**src/rtl/hack_spi_sram_pkg.sv**
```systemverilog
// hack_spi_sram_pkg: SRAM opcodes, frame size and controller states shared by
// the SPI SRAM arbiter and its shifter.
package hack_spi_sram_pkg;
    localparam logic [7:0] SRAM_OP_READ  = 8'h03;
    localparam logic [7:0] SRAM_OP_WRITE = 8'h02;
    localparam int FRAME_BITS   = 48;
    localparam int SHIFT_CYCLES = 2 * FRAME_BITS;
    typedef enum logic [2:0] {
        ST_IDLE,
        ST_SETUP,
        ST_SHIFT,
        ST_HOLD,
        ST_DESEL
    } sram_state_t;
endpackage

```
**src/rtl/hack_spi_sram_shifter.sv**
```systemverilog
// hack_spi_sram_shifter: serialises one 48-bit frame MSB first at clock/2 on
// sck/mosi and collects the trailing 16 miso samples as the read word.
module hack_spi_sram_shifter
    import hack_spi_sram_pkg::*;
(
    input  logic                  clk_i,
    input  logic                  rst_i,
    input  logic                  load_i,
    input  logic [FRAME_BITS-1:0] frame_i,
    input  logic                  en_i,
    input  logic                  miso_i,
    output logic                  sck_o,
    output logic                  mosi_o,
    output logic                  done_o,
    output logic [15:0]           rx_o
);
    logic [FRAME_BITS-1:0] tx_q, tx_d;
    logic [15:0]           rx_q, rx_d;
    logic [6:0]            cnt_q, cnt_d;
    logic                  high;

    // odd counts are the sck-high phase; its closing edge samples miso and advances the frame
    assign high = en_i & cnt_q[0];

    always_comb begin
        cnt_d = load_i ? 7'd0 : en_i ? cnt_q + 7'd1 : cnt_q;
        tx_d  = load_i ? frame_i : high ? {tx_q[FRAME_BITS-2:0], 1'b0} : tx_q;
        rx_d  = high ? {rx_q[14:0], miso_i} : rx_q;
    end

    always_ff @(posedge clk_i) begin
        if (rst_i) begin
            cnt_q <= '0;
            tx_q  <= '0;
            rx_q  <= '0;
        end else begin
            cnt_q <= cnt_d;
            tx_q  <= tx_d;
            rx_q  <= rx_d;
        end
    end

    assign sck_o  = high;
    assign mosi_o = en_i & tx_q[FRAME_BITS-1];
    assign done_o = en_i & (cnt_q == 7'(SHIFT_CYCLES - 1));
    assign rx_o   = rx_q;
endmodule

```
**src/rtl/hack_spi_sram_arbiter.sv**
```systemverilog
// hack_spi_sram_arbiter: shares one 23LC1024 SPI SRAM between two Hack word ports.
// HACK_SPI_ARB_RR_EN selects round-robin arbitration; otherwise port 0 has fixed priority.
module hack_spi_sram_arbiter
    import hack_spi_sram_pkg::*;
#(
    parameter int ADDR_W       = 16,
    parameter int DESEL_CYCLES = 2
) (
    input  logic              clock,
    input  logic              reset,
    input  logic              req0,
    input  logic              req1,
    input  logic              we0,
    input  logic              we1,
    input  logic [ADDR_W-1:0] addr0,
    input  logic [ADDR_W-1:0] addr1,
    input  logic [15:0]       wdata0,
    input  logic [15:0]       wdata1,
    output logic              ack0,
    output logic              ack1,
    output logic [15:0]       rdata,
    output logic              busy,
    output logic              sram_cs_n,
    output logic              sram_sck,
    output logic              sram_mosi,
    input  logic              sram_miso,
    output logic              sram_hold_n
);
    localparam int DW = $clog2(DESEL_CYCLES + 1);

    sram_state_t           state_q, state_d;
    logic                  gnt_q, we_q, sel, grant, ack_first, we_s, done;
    logic [DW-1:0]         dcnt_q, dcnt_d;
    logic [15:0]           rdata_q, rdata_d, rx, wdata_s;
    logic [ADDR_W-1:0]     addr_s;
    logic [23:0]           baddr;
    logic [FRAME_BITS-1:0] frame;

    assign grant = (state_q == ST_IDLE) & (req0 | req1);

`ifdef HACK_SPI_ARB_RR_EN
    logic ptr_q;
    // ptr_q names the port preferred on a tie: always the one not granted last
    assign sel = (req0 & req1) ? ptr_q : req1;
    always_ff @(posedge clock) begin
        if (reset)
            ptr_q <= 1'b0;
        else if (grant)
            ptr_q <= ~sel;
    end
`else
    assign sel = ~req0;
`endif

    assign we_s    = sel ? we1 : we0;
    assign addr_s  = sel ? addr1 : addr0;
    assign wdata_s = sel ? wdata1 : wdata0;
    assign baddr   = {{(23-ADDR_W){1'b0}}, addr_s, 1'b0};
    assign frame   = {we_s ? SRAM_OP_WRITE : SRAM_OP_READ, baddr, we_s ? wdata_s : 16'h0};

    always_ff @(posedge clock) begin
        if (reset) begin
            state_q <= ST_IDLE;
            gnt_q   <= 1'b0;
            we_q    <= 1'b0;
            dcnt_q  <= '0;
            rdata_q <= '0;
        end else begin
            state_q <= state_d;
            dcnt_q  <= dcnt_d;
            rdata_q <= rdata_d;
            if (grant) begin
                gnt_q <= sel;
                we_q  <= we_s;
            end
        end
    end

    always_comb begin
        state_d = state_q;
        case (state_q)
            ST_IDLE:  state_d = grant ? ST_SETUP : ST_IDLE;
            ST_SETUP: state_d = ST_SHIFT;
            ST_SHIFT: state_d = done ? ST_HOLD : ST_SHIFT;
            ST_HOLD:  state_d = ST_DESEL;
            ST_DESEL: state_d = (dcnt_q == DW'(DESEL_CYCLES - 1)) ? ST_IDLE : ST_DESEL;
            default:  state_d = ST_IDLE;
        endcase
        dcnt_d  = (state_q == ST_DESEL) ? dcnt_q + DW'(1) : '0;
        rdata_d = (state_q == ST_HOLD && !we_q) ? rx : rdata_q;
    end

    always_comb begin
        ack_first = (state_q == ST_DESEL) && (dcnt_q == '0);
        ack0      = ack_first & ~gnt_q;
        ack1      = ack_first & gnt_q;
        busy      = state_q != ST_IDLE;
        sram_cs_n = (state_q == ST_IDLE) || (state_q == ST_DESEL);
    end

    assign rdata       = rdata_q;
    assign sram_hold_n = 1'b1;

    hack_spi_sram_shifter u_shifter (
        .clk_i   (clock),
        .rst_i   (reset),
        .load_i  (grant),
        .frame_i (frame),
        .en_i    (state_q == ST_SHIFT),
        .miso_i  (sram_miso),
        .sck_o   (sram_sck),
        .mosi_o  (sram_mosi),
        .done_o  (done),
        .rx_o    (rx)
    );
endmodule

```
**config.mk**
```make
export PLATFORM = asap7
export DESIGN_NAME = hack_spi_sram_arbiter
export DESIGN_NICKNAME = d
export VERILOG_FILES = /design/src/rtl/hack_spi_sram_pkg.sv /design/src/rtl/hack_spi_sram_shifter.sv /design/src/rtl/hack_spi_sram_arbiter.sv
export SDC_FILE = /design/constraint.sdc
export NUM_CORES = 1
export LEC_CHECK = 0
export BUFFER_PORTS_ARGS = -buffer_cell BUFx4_ASAP7_75t_R
export CELL_PAD_IN_SITES_DETAIL_PLACEMENT = 1
export CELL_PAD_IN_SITES_GLOBAL_PLACEMENT = 2
export CORE_ASPECT_RATIO = 1.75
export CORE_MARGIN = 1.2
export CORE_UTILIZATION = 35
export CORNER = BC
export DETAILED_ROUTE_END_ITERATION = 12
export GPL_TIMING_DRIVEN = 1
export PLACE_DENSITY_LB_ADDON = 0.1
export SETUP_SLACK_MARGIN = 20.0
export SYNTH_ARGS = -nofsm -noshare
export SYNTH_HDL_FRONTEND = slang
export SYNTH_SLANG_ARGS = --single-unit
```
**constraint.sdc**
```tcl
# times in ps, capacitances in fF
create_clock -name clock -period 520 [get_ports clock]
set_input_delay 130 -clock clock [delete_from_list [all_inputs] [get_ports clock]]
set_output_delay 130 -clock clock [all_outputs]
set_load 5 [all_outputs]
```
==> impl_summary.md, run 1 <==
Outcome
The run finished with clean final reports.

Detailed routing
The via-per-instance ratio is around 6.3. The iteration-0 DRC count of the detailed router is roughly 140. The routed wire length on M4 is slightly above 80 µm.

For this block, the routed nets add up to ~1.3 mm of wire. The post-detailed-route DRC marker count is 0. Summed over all nets, wire length on M3 after detailed routing comes to approximately 650 µm. In the final routing, the length of wire on M2 measures 518 µm. The final antenna-violating net count is 0.

Detailed routing inserted a total of around 4600 vias. The detailed-routing iteration count for the pre-antenna-repair pass is 4. The mean routed wirelength per cell is ~1.8 µm.

Synth
Synthesis produced between 500 and 600 cells. The combined area of all synthesized cells is slightly below 70 µm². For this run, the number of Yosys warnings is 1.

The flip-flop and latch count after synthesis is 94. The share of synthesized flip-flops with an asynchronous set or reset is 0%. Counting instances in the post-synthesis netlist gives the leading cell types as DFFHQNx1 (94), INVx1 (65), NAND2x1 (42). The synthesized design spends more area on one cell type than any other, namely DFFHQNx1. After synthesis, flip-flops and latches occupy 40.8% of the total area. Dividing the synthesized area by the synthesized cell count gives roughly 0.13 µm². The synthesized netlist contains 38 unique library cells.

The area fraction of the dominant cell type after synthesis is between 40 and 50%. In the post-synthesis netlist, the cell with the most instances is DFFHQNx1. Among all flip-flop cells after synthesis, the most frequent one is DFFHQNx1. When the netlist entered floorplanning its net count stood at between 500 and 600. Ranked by total cell area, the synthesized netlist is headed by DFFHQNx1 (41%), OA211x2 (7.1%), NAND2x1 (5.5%).

CTS
The CTS buffer count is 9. The H-tree was split into 3 levels. The clock edge transition at the registers on the reported setup and hold paths is 21 ps.

The clock passes through at most 2 buffers. The post-CTS setup-driven buffer insertion count is 0. The tree built by TritonCTS fans out to 94 sinks. The clock reaches the later pin of the worst-skew pair after approximately 48 ps. The CTS tree is built. The tree is rooted in a BUFx4.

After clock tree synthesis, the flow added hold-fix buffers numbering 0. The number of gates resized after cts is 0.

Worst setup path
The count of buffer and inverter cells on the critical path is 3. The endpoint kind of the worst setup timing path is an output port. The worst register-to-register path ends at u_shifter.tx_q[31]. The flop-to-flop setup slack is approximately 170 ps. The worst register-to-register path begins at state_q[2]. STA puts the critical path data required time at around 390 ps. In this design, the stage delay of the slowest critical-path cell is around 66 ps. The count of cells along the worst register-to-register path is 6. The worst setup path category is register to output port. The critical-path cell with the highest stage delay is OR4x2. The worst setup path is launched from a register. On the critical path the largest part of the delay comes from buffers and inverters. Walking the worst path, the cells encountered are INVx2, OR4x2, INVx4, BUFx4. Of all nets on the critical path, the largest fanout is 35. The data arrival time of the worst path is 280 ps.

Timing
Setup repair after global routing left no endpoint under its margin. The number of max-slew violations in the final report is 0. The final hold violation count was 0. For the pin with the worst max-slew slack, the measured transition is approximately 210 ps.

After routing, the total negative slack on setup checks comes to 0 ps. For this run, the top clock speed supported by timing is around 2400 MHz. The worst path needs between 400 and 500 ps of the cycle, external delays included. Setup violations remaining at the end of the flow were counted as 0. The share of the clock period used by the worst path is between 70 and 80%. The clock skew is approximately 3.0 ps. The worst pin sits at a relative slew slack of 33.9%.

Placement
The count of input and output buffers is a little over 90. The global placer's final weighted congestion is 0.514. Detailed placement finished with a half-perimeter wire length of about 940 µm.

Global routing
The aggregate global routing overflow is 0. The via count of the first global-routing pass is 4584. The first-pass GRT wire length is between 2 and 2.5 mm. Across every metal layer, demand over resource in global routing totals approximately 6.1%. The pin count of the biggest net entering global routing is 63.

Floorplan
The effective utilization at floorplan is 35.7%. Measured along the x axis, the die boundary spans 12.9 µm. In this run the standard cell core region covers 189 µm². The count of boundary I/O pins is 94. The floorplan die height is about 21 µm. The area of the die is 267 µm².

The floorplan has 67 rows.

Cells and area
The area growth from synthesis to final layout is 16.3%. In the final design database the tool counted between 600 and 700 nets. The fraction of final layout cells sized beyond drive strength 1 is around two fifths. The number of inserted diodes is 0.

The post-route core utilization is between 40% and 50%.

Power
The leakage component of the power is 0.0494 µW. The proportion of power drawn by the clock network is 27.3%. The worst IR drop on VDD is roughly 0.0024 V. The switching component of the power is between 150 and 200 µW. The internal power of the cells totals between 400 and 500 µW. In this run the power density over the cells is 8220 mW/mm².

In this run, the combinational gates consume roughly a quarter of the power. Net switching is 28.5% of the power. In this run, flip-flops and latches consume approximately 49% of the power.

Hold path
The worst hold path begins at u_shifter.tx_q[40]. The worst min-delay path category is register to register. The depth of the worst hold-timing path is 1. For hold timing, the worst endpoint is u_shifter.tx_q[41].

Job
The max capacitance violation total is 0.
[registers in the layout, summed over array words and instances, names as in the netlist]
register         flops
u_shifter.tx_q      48
u_shifter.rx_o      16
state_q              3
u_shifter.cnt_q      7
gnt_q                1
rdata               16
dcnt_q               2
we_q                 1
[power groups by stage]
stage	combinational, µW	clock [µW]	sequential (µW)
3_3_place_gp	153	0	325
2_1_floorplan	129	0	322
4_1_cts	155	178	314
5_1_grt	161	186	315
6_report	153	176	314
3_5_place_dp	155	0	325
[per-layer routing]
| metal | part of all wire (%) | global-route usage (%) | vias up |
|---|---|---|---|
| M1 | - | - | 1894 |
| M2 | 40 | 12.5 | 2447 |
| M3 | 50 | 12.4 | 164 |
| M4 | 6.2 | 2.16 | 61 |
| M5 | 4.6 | 2.54 | 2 |
| M6 | 0 | 0 | 0 |
| M7 | 0 | 0 | - |
[worst register-to-register path: cells and delay by family (launching register included)]
kind | cells | stage delay [ps]
compound gates | 2 | 85
buf+inv | 3 | 134
flops | 1 | 54
simple gates | 1 | 66
[logic make-up after synthesis]
| kind of cell | after synthesis | share of synthesized area (%) |
|---|---|---|
| AOI/OAI and AO/OA | 142 | 24.5 |
| buffers and inverters | 112 | 11.1 |
| xor gates and xnor gates | 4 | 0.954 |
| other | 1 | 0.0650 |
| DFF | 94 | 40.8 |
| and+or+nand+nor | 168 | 22.6 |
[through the flow]
stage / power (µW) / hold WS, ps / setup slack [ps] / area [µm²] / cells
3_3_place_gp: 478 / 39.9 / 169 / 76.4 / 706
5_1_grt: 662 / 41.7 / 96.5 / 78.2 / 721
2_1_floorplan: 451 / 38.3 / 244 / 67.2 / 521
3_5_place_dp: 480 / 40.4 / 168 / 76.4 / 706
4_1_cts: 647 / 40.6 / 112 / 78.2 / 721
6_report: 643 / 40.1 / 110 / 78.2 / 721
[layout make-up]
class                      count  area (µm²)
timing repair buffer          95        9.65
sequential                    94        27.4
tie                            1      0.0437
clock buffer                  14        1.74
clock inverter                 1       0.102
tap                          134        3.91
fill                        1173         110
multi-input combinational    314        32.3
inverter                      68        3.05
[worst max path at each step]
| stage | from | end | slack [ps] | depth (start not counted) |
|---|---|---|---|---|
| finish | state_q[2] | sram_sck | 110 | 4 |
| global route | state_q[2] | sram_sck | 97 | 4 |
| CTS | state_q[2] | sram_sck | 112 | 4 |
| detailed placement | state_q[0] | sram_sck | 168 | 4 |
| global placement | reset | rdata[2] | 169 | 4 |
| floorplan | state_q[0] | sram_sck | 244 | 5 |
[cell usage in the layout (no fill, tap or decap), types with 9 or more instances in the layout]
cell type / count
OA21x2: 14
OA211x2: 41
AND3x1: 20
AO21x1: 33
AND4x1: 17
BUFx4: 101
AND2x2: 37
INVx1: 65
AO221x1: 13
NOR2x1: 18
AOI21x1: 15
DFFHQNx1: 94
NAND2x1: 42
OR3x1: 18
OR2x2: 9
No activity file was read; power rests on OpenSTA's default activity.
==> run 2: changes to the inputs <==
==> constraint.sdc (replaced) <==
# times in ps, capacitances in fF
create_clock -name clock -period 400 [get_ports clock]
set_input_delay 100 -clock clock [delete_from_list [all_inputs] [get_ports clock]]
set_output_delay 100 -clock clock [all_outputs]
set_load 5 [all_outputs]
==> impl_summary.md, run 2 (synthesized netlist as in run 1, its figures left out) <==
Hold path
The hold path startpoint is u_shifter.tx_q[40]. For hold timing, the worst endpoint is u_shifter.tx_q[41]. Along the worst hold path, the cell count comes to 1. The path class of the tightest hold or removal check is register to register.

Cells and area
The number of antenna diodes in the final layout is 0. The finished layout holds between 700 and 800 standard cells, fillers aside. In the final design database the tool counted between 600 and 700 nets. Ranked by flip-flop count, first place goes to u_shifter.tx_q. The most common cell after layout, fill and taps aside is BUFx4. The library cells used most frequently in the layout, excluding fill and tap cells, are BUFx4 (101), DFFHQNx1 (94), INVx1 (65). Relative to the synthesized area, the layout overhead comes to 16.5%. The post-route core utilization is 41.5%. The register with the most flip-flops in the layout has 48 of them. The fraction of final layout cells sized beyond drive strength 1 is 38.8%.

Worst setup path
The worst register-to-register path ends at u_shifter.cnt_q[1]. The startpoint of the worst register-to-register path is state_q[2]. The count of buffer and inverter cells on the critical path is 3. The startpoint class of the critical path is a register. The maximum cell stage delay along the critical path is approximately 54 ps. At the worst endpoint, the arrival time is between 200 and 250 ps.

The critical path goes through INVx2, OR4x2, INVx4, BUFx4. The count of cells along the worst register-to-register path is 6. The data required time at the worst endpoint is roughly 300 ps.

The largest fanout on the critical path is slightly below 60. The worst setup path is captured at an output port. The worst setup path is of the register to output port kind. On the critical path the largest part of the delay comes from buffers and inverters.

Among all stages on the critical path, the largest delay is contributed by DFFHQNx1. Across all register-to-register paths, the minimum setup slack is roughly 140 ps.

Floorplan
The die is roughly 13 µm wide. 94 I/O pins were placed. The floorplan step defined a die boundary enclosing approximately 270 µm². In this run the core area contains between 60 and 70 standard-cell rows.

The effective utilization at floorplan is between 30 and 40%. The total area inside the core boundary comes to between 150 and 200 µm². The floorplan step set the die height to 20.7 µm.

Global routing
In this run the most used layer during global routing was M2. The M3 usage is 12.4%. The via count of the first global-routing pass is between 4000 and 5000. For this run the aggregate overflow at the end of global routing stands at 0. The pin count of the biggest net entering global routing is between 60 and 70. Global routing consumed, on the M4 layer, 2.13% of the routing resources. The total routing resource utilization after global routing is between 6 and 7%. In the global route stage, M2 resource usage came out at 12.9%. The first global-routing pass estimated ~2.2 mm of wire.

Timing
Subtracting the final worst setup slack from the clock period gives about 350 ps. The slew at the pin with the worst max-slew slack is 135 ps. Derived from the worst setup path, the maximum achievable clock frequency is 2870 MHz. The number of max-slew violations in the final report is 0. The final critical path takes up 87.0% of the cycle. The post-layout worst setup margin is between 50 and 60 ps. Final hold analysis gives a worst-case slack of between 30 and 40 ps. Headroom to the max-slew limit came out at 57.8%. Setup repair after global routing left no endpoint under its margin. The number of setup violations in the final report is 0. Adding up every negative setup slack in the final design gives 0 ps. The final hold violation count came to 0. For the final database, setup skew stands at between 3 and 4 ps.

CTS
The post-CTS setup-driven buffer insertion count is 0. The CTS buffer count is 9. The clock edge transition at the registers on the reported setup and hold paths is around 22 ps.

Hold repair after CTS inserted 0 buffers. The clock root buffer is BUFx4. The longest clock path from root to sink contains 2 buffers. The number of H-tree branching levels is 3. The clock latency at the later pin of the worst-skew pair is about 49 ps.

Clock tree synthesis found a total of 94 sinks. The number of gates resized after cts is 0. TritonCTS built the clock tree.

Detailed routing
The via-per-instance ratio is 6.31. For this run, design rule violations remaining after detail routing come to 0. In this run the remaining antenna-violating nets after routing total 0. The first routing iteration left around 130 violations. The detailed-routing iteration count for the pre-antenna-repair pass is 4. The routed layout has about 4600 vias. After detailed routing, the average wire length per cell comes to roughly 1.8 µm. The final routed wirelength across all metal layers is 1.33 mm.

Placement
The global placer's final weighted congestion is between 0.5 and 0.6. Input and output buffers added on the ports amount to a little over 90. At the placement stage, the worst setup path has a slack of between 100 and 150 ps. The post-placement cell count is just over 700. The final HPWL from detailed placement is 936 µm.

Power
For this design the ratio of total power to cell area is between 10000 and 15000 mW/mm². The worst IR drop on VDD is about 0.0033 V. Summed over all cells, the static leakage comes to 0.0496 µW.

Job
Across the run, the number of max-cap violations was 0.

Outcome
The flow ran to the end, and the final reports show no timing, DRC or antenna violations.
==> run 2: layer usage <==
layer | wire length [µm] | vias up
M1 | - | 1899
M2 | 518 | 2449
M3 | 653 | 165
M4 | 90 | 57
M5 | 69 | 2
M6 | 0 | 0
M7 | 0 | -
==> run 2: layout make-up <==
cell class	instances	area [µm²]
fill	1223	110
multi-input combinational	314	32.3
sequential	94	27.4
timing repair buffer	97	9.89
tap	134	3.91
inverter	68	3.05
clock buffer	14	1.57
clock inverter	2	0.146
tie	1	0.0437
==> run 2: power breakdown <==
| part | total (µW) | switching (µW) | internal (µW) |
|---|---|---|---|
| registers | 408 | 15.7 | 392 |
| logic | 199 | 102 | 97.5 |
| clock network | 213 | 118 | 94.5 |
==> run 2: worst max-delay path by stage <==
stage	start	slack, ps	cells past startpoint	end
finish	state_q[2]	52	4	sram_sck
global route	state_q[2]	45	4	sram_sck
CTS	state_q[2]	56	4	sram_sck
detailed placement	reset	112	5	u_shifter.tx_q[38]
global placement	reset	112	5	u_shifter.tx_q[38]
floorplan	state_q[0]	154	5	sram_sck
==> run 2: through the flow <==
| stage | instance area (µm²) | total power [µW] |
|---|---|---|
| detailed placement | 76.6 | 623 |
| finish | 78.3 | 820 |
| global placement | 76.6 | 621 |
| global route | 78.3 | 847 |
| floorplan | 67.2 | 587 |
| CTS | 78.3 | 827 |
==> run 3: changes to the inputs <==
--- a/config.mk
+++ b/config.mk
@@ -13,7 +13,8 @@
 export CORE_UTILIZATION = 35
 export CORNER = BC
 export DETAILED_ROUTE_END_ITERATION = 12
-export GPL_TIMING_DRIVEN = 1
+export GPL_TIMING_DRIVEN = 0
+export MAX_ROUTING_LAYER = M5
 export PLACE_DENSITY_LB_ADDON = 0.1
 export SETUP_SLACK_MARGIN = 20.0
 export SYNTH_ARGS = -nofsm -noshare
==> impl_summary.md, run 3 (synthesized netlist as in run 1, its figures left out) <==
Detailed routing
The detailed-routing iteration count for the pre-antenna-repair pass is 3. The mean routed wirelength per cell is 2.02 µm. The M3 wirelength from detailed routing is ~810 µm. The iteration-0 DRC count of the detailed router is 95. The final antenna-violating net count is 0. The total via count after detailed routing is 4794.

The via-per-instance ratio is ~6.3. The routed wire length on M4 is around 80 µm. The final layout contains routed wiring with a total length of approximately 1.5 mm. For this run, design rule violations remaining after detail routing come to 0. In the final routing, the length of wire on M2 measures 576 µm.

Worst setup path
In this design, the critical path's most frequently occurring cell is BUFx12f. The startpoint identified for the worst register-to-register timing path is state_q[0]. The startpoint class of the critical path is a register. Traced cell by cell, the critical path runs through INVx2, OR4x2, INVx4, BUFx12f, BUFx12f, BUFx4. The count of cells along the worst register-to-register path is 7. Data on the critical path is required at its endpoint by ~300 ps.

The critical-path cell with the highest stage delay is DFFHQNx1. The capturing point of the worst reg2reg path is u_shifter.tx_q[28]. The data arrival time of the worst path is ~240 ps. In this design, the stage delay of the slowest critical-path cell is ~56 ps. The largest fanout on the critical path is 10. Across all register-to-register paths, the minimum setup slack is 194 ps. The endpoint kind of the worst setup timing path is an output port. The worst setup path is of the register to output port kind.

Power
IR analysis of the VDD net gives a maximum drop of 0.00441 V. The leakage component of the power is around 0.055 µW. The power density normalized to cell area is around 11000 mW/mm².

Timing
The post-route worst hold slack is ~40 ps. The final hold violation count is 0. After layout, the worst path uses a little under nine tenths of the clock period. Setup repair after global routing left no endpoint under its margin.

Timing would allow up to 2930 MHz. The setup TNS is 0 ps. For the pin with the worst max-slew slack, the measured transition is about 53 ps. The final critical delay including setup and external delays is 341 ps. The number of max-slew violations in the final report was 0.

The post-layout worst setup margin is just under 60 ps. The number of setup violations in the final report is 0. The clock skew is ~3.3 ps. The normalized max-slew margin is a little over four fifths.

Floorplan
The floorplan step defined a die boundary enclosing between 200 and 300 µm². The count of boundary I/O pins is 94. The number of rows created at floorplan is 67. The floorplan die height is between 20 and 25 µm. The width of the die is between 10 and 15 µm.

For this configuration, the core starts out at a cell density of between 30 and 40%. The area inside the core boundary is 189 µm².

CTS
In this run the deepest clock path goes through 2 buffers. The clock root buffer is BUFx4. In this run, post-CTS hold repair placed 0 buffers. The CTS buffer count is 9. In this run the number of H-tree levels came out at 3. The clock sink count is between 90 and 100. After clock tree synthesis, the clock-pin slew on the worst setup and hold paths is roughly 22 ps. The number of setup buffers added after CTS is 0.

The later pin in the worst-skew pair is clocked with a latency of 50 ps. TritonCTS built the clock tree. After clock tree synthesis, the repair step resized 0 gates.

Cells and area
The area growth from synthesis to final layout is 23.6%. Counting the fill cells in the layout gives between 1000 and 1500. Summing all non-filler instances in the final layout gives an area of 83.1 µm². The flip-flop count of the largest register, all copies and words added is 48. The post-route core utilization is 44.1%. The net count of the finished layout is 693. The largest register by flop count is u_shifter.tx_q. The repair_antennas step left the layout with diodes totalling 0. The library cell used most frequently in the layout, excluding fill and tap cells, is BUFx4.

The fraction of final layout cells sized beyond drive strength 1 is 42.4%. The library cells used most frequently in the layout, excluding fill and tap cells, are BUFx4 (99), DFFHQNx1 (94), INVx1 (65).

Global routing
The via count of the first global-routing pass is just over 5000. The first-pass GRT wire length is approximately 2.5 mm. The aggregate global routing overflow is 0. Entering global routing, the biggest net connects 16 pins.

The total routing resource utilization after global routing is a little under a tenth.

Placement
The cell area after placement is 80.3 µm². The final HPWL from detailed placement is 1.20 mm. The congestion estimate from routability-driven global placement came to 0.560.

At the placement stage, the worst setup path has a slack of 114 ps. During placement, the flow inserted port buffers numbering 90.

Hold path
The destination of the worst hold path is u_shifter.tx_q[41]. The path class of the tightest hold or removal check is register to register. The depth of the worst hold-timing path is 1. The hold path startpoint is u_shifter.tx_q[40].

Outcome
The flow ran to the end, and the final reports show no timing, DRC or antenna violations.

Job
The max capacitance violation total is 0.
==> run 3: cell count changes in the layout (fill, tap and decap cells not counted), sizes merged <==
cell / change
BUF: +38
INV: -1
==> run 3: worst max-delay path, delay by kind of cell, from the launching register on <==
kind	cells	cell delay [ps]
buf+inv	5	83
flops	1	56
simple gates	1	45
==> run 3: worst max path at each step <==
stage                          end        from  slack [ps]  cells past startpoint
final                     sram_sck  state_q[0]          59                      6
after global routing      sram_sck  state_q[0]          52                      6
after CTS                 sram_sck  state_q[0]          58                      6
after detailed placement  sram_sck  state_q[0]         114                      6
after global placement    sram_sck  state_q[2]         116                      6
after floorplan           sram_sck  state_q[0]         154                      5
==> run 3: per-layer routing <==
metal / global-route usage, % / part of all wire (%) / up-vias
M2: 14.2 / 37 / 2565
M3: 15.9 / 53 / 184
M7: - / 0 / -
M5: 2.94 / 4.7 / 0
M4: 1.97 / 5.1 / 72
M1: - / - / 1973
M6: - / 0 / 0
==> run 3: stage by stage <==
step | std cells | total power [µW]
3_5_place_dp | 745 | 646
4_1_cts | 761 | 946
3_3_place_gp | 745 | 645
6_report | 761 | 939
5_1_grt | 761 | 965
2_1_floorplan | 521 | 587
==> run 3: final cells by class <==
type | instances | area (µm²) | area share [%]
Buffer | 44 | 4.43 | 5.33
Clock buffer | 15 | 2.70 | 3.25
Clock inverter | 1 | 0.0729 | 0.0877
Inverter | 68 | 3.05 | 3.67
Multi-Input combinational cell | 314 | 32.3 | 38.9
Sequential cell | 94 | 27.4 | 33.0
Tap cell | 134 | 3.91 | 4.70
Tie cell | 1 | 0.0437 | 0.0526
Timing Repair Buffer | 90 | 9.19 | 11.1
==> run 3: report_power, final <==
group | leakage, µW | switching, µW | internal [µW]
sequential | 0.0154 | 14.2 | 392
clock | 0.00251 | 127 | 183
combinational | 0.0369 | 111 | 112
total | 0.0548 | 252 | 688
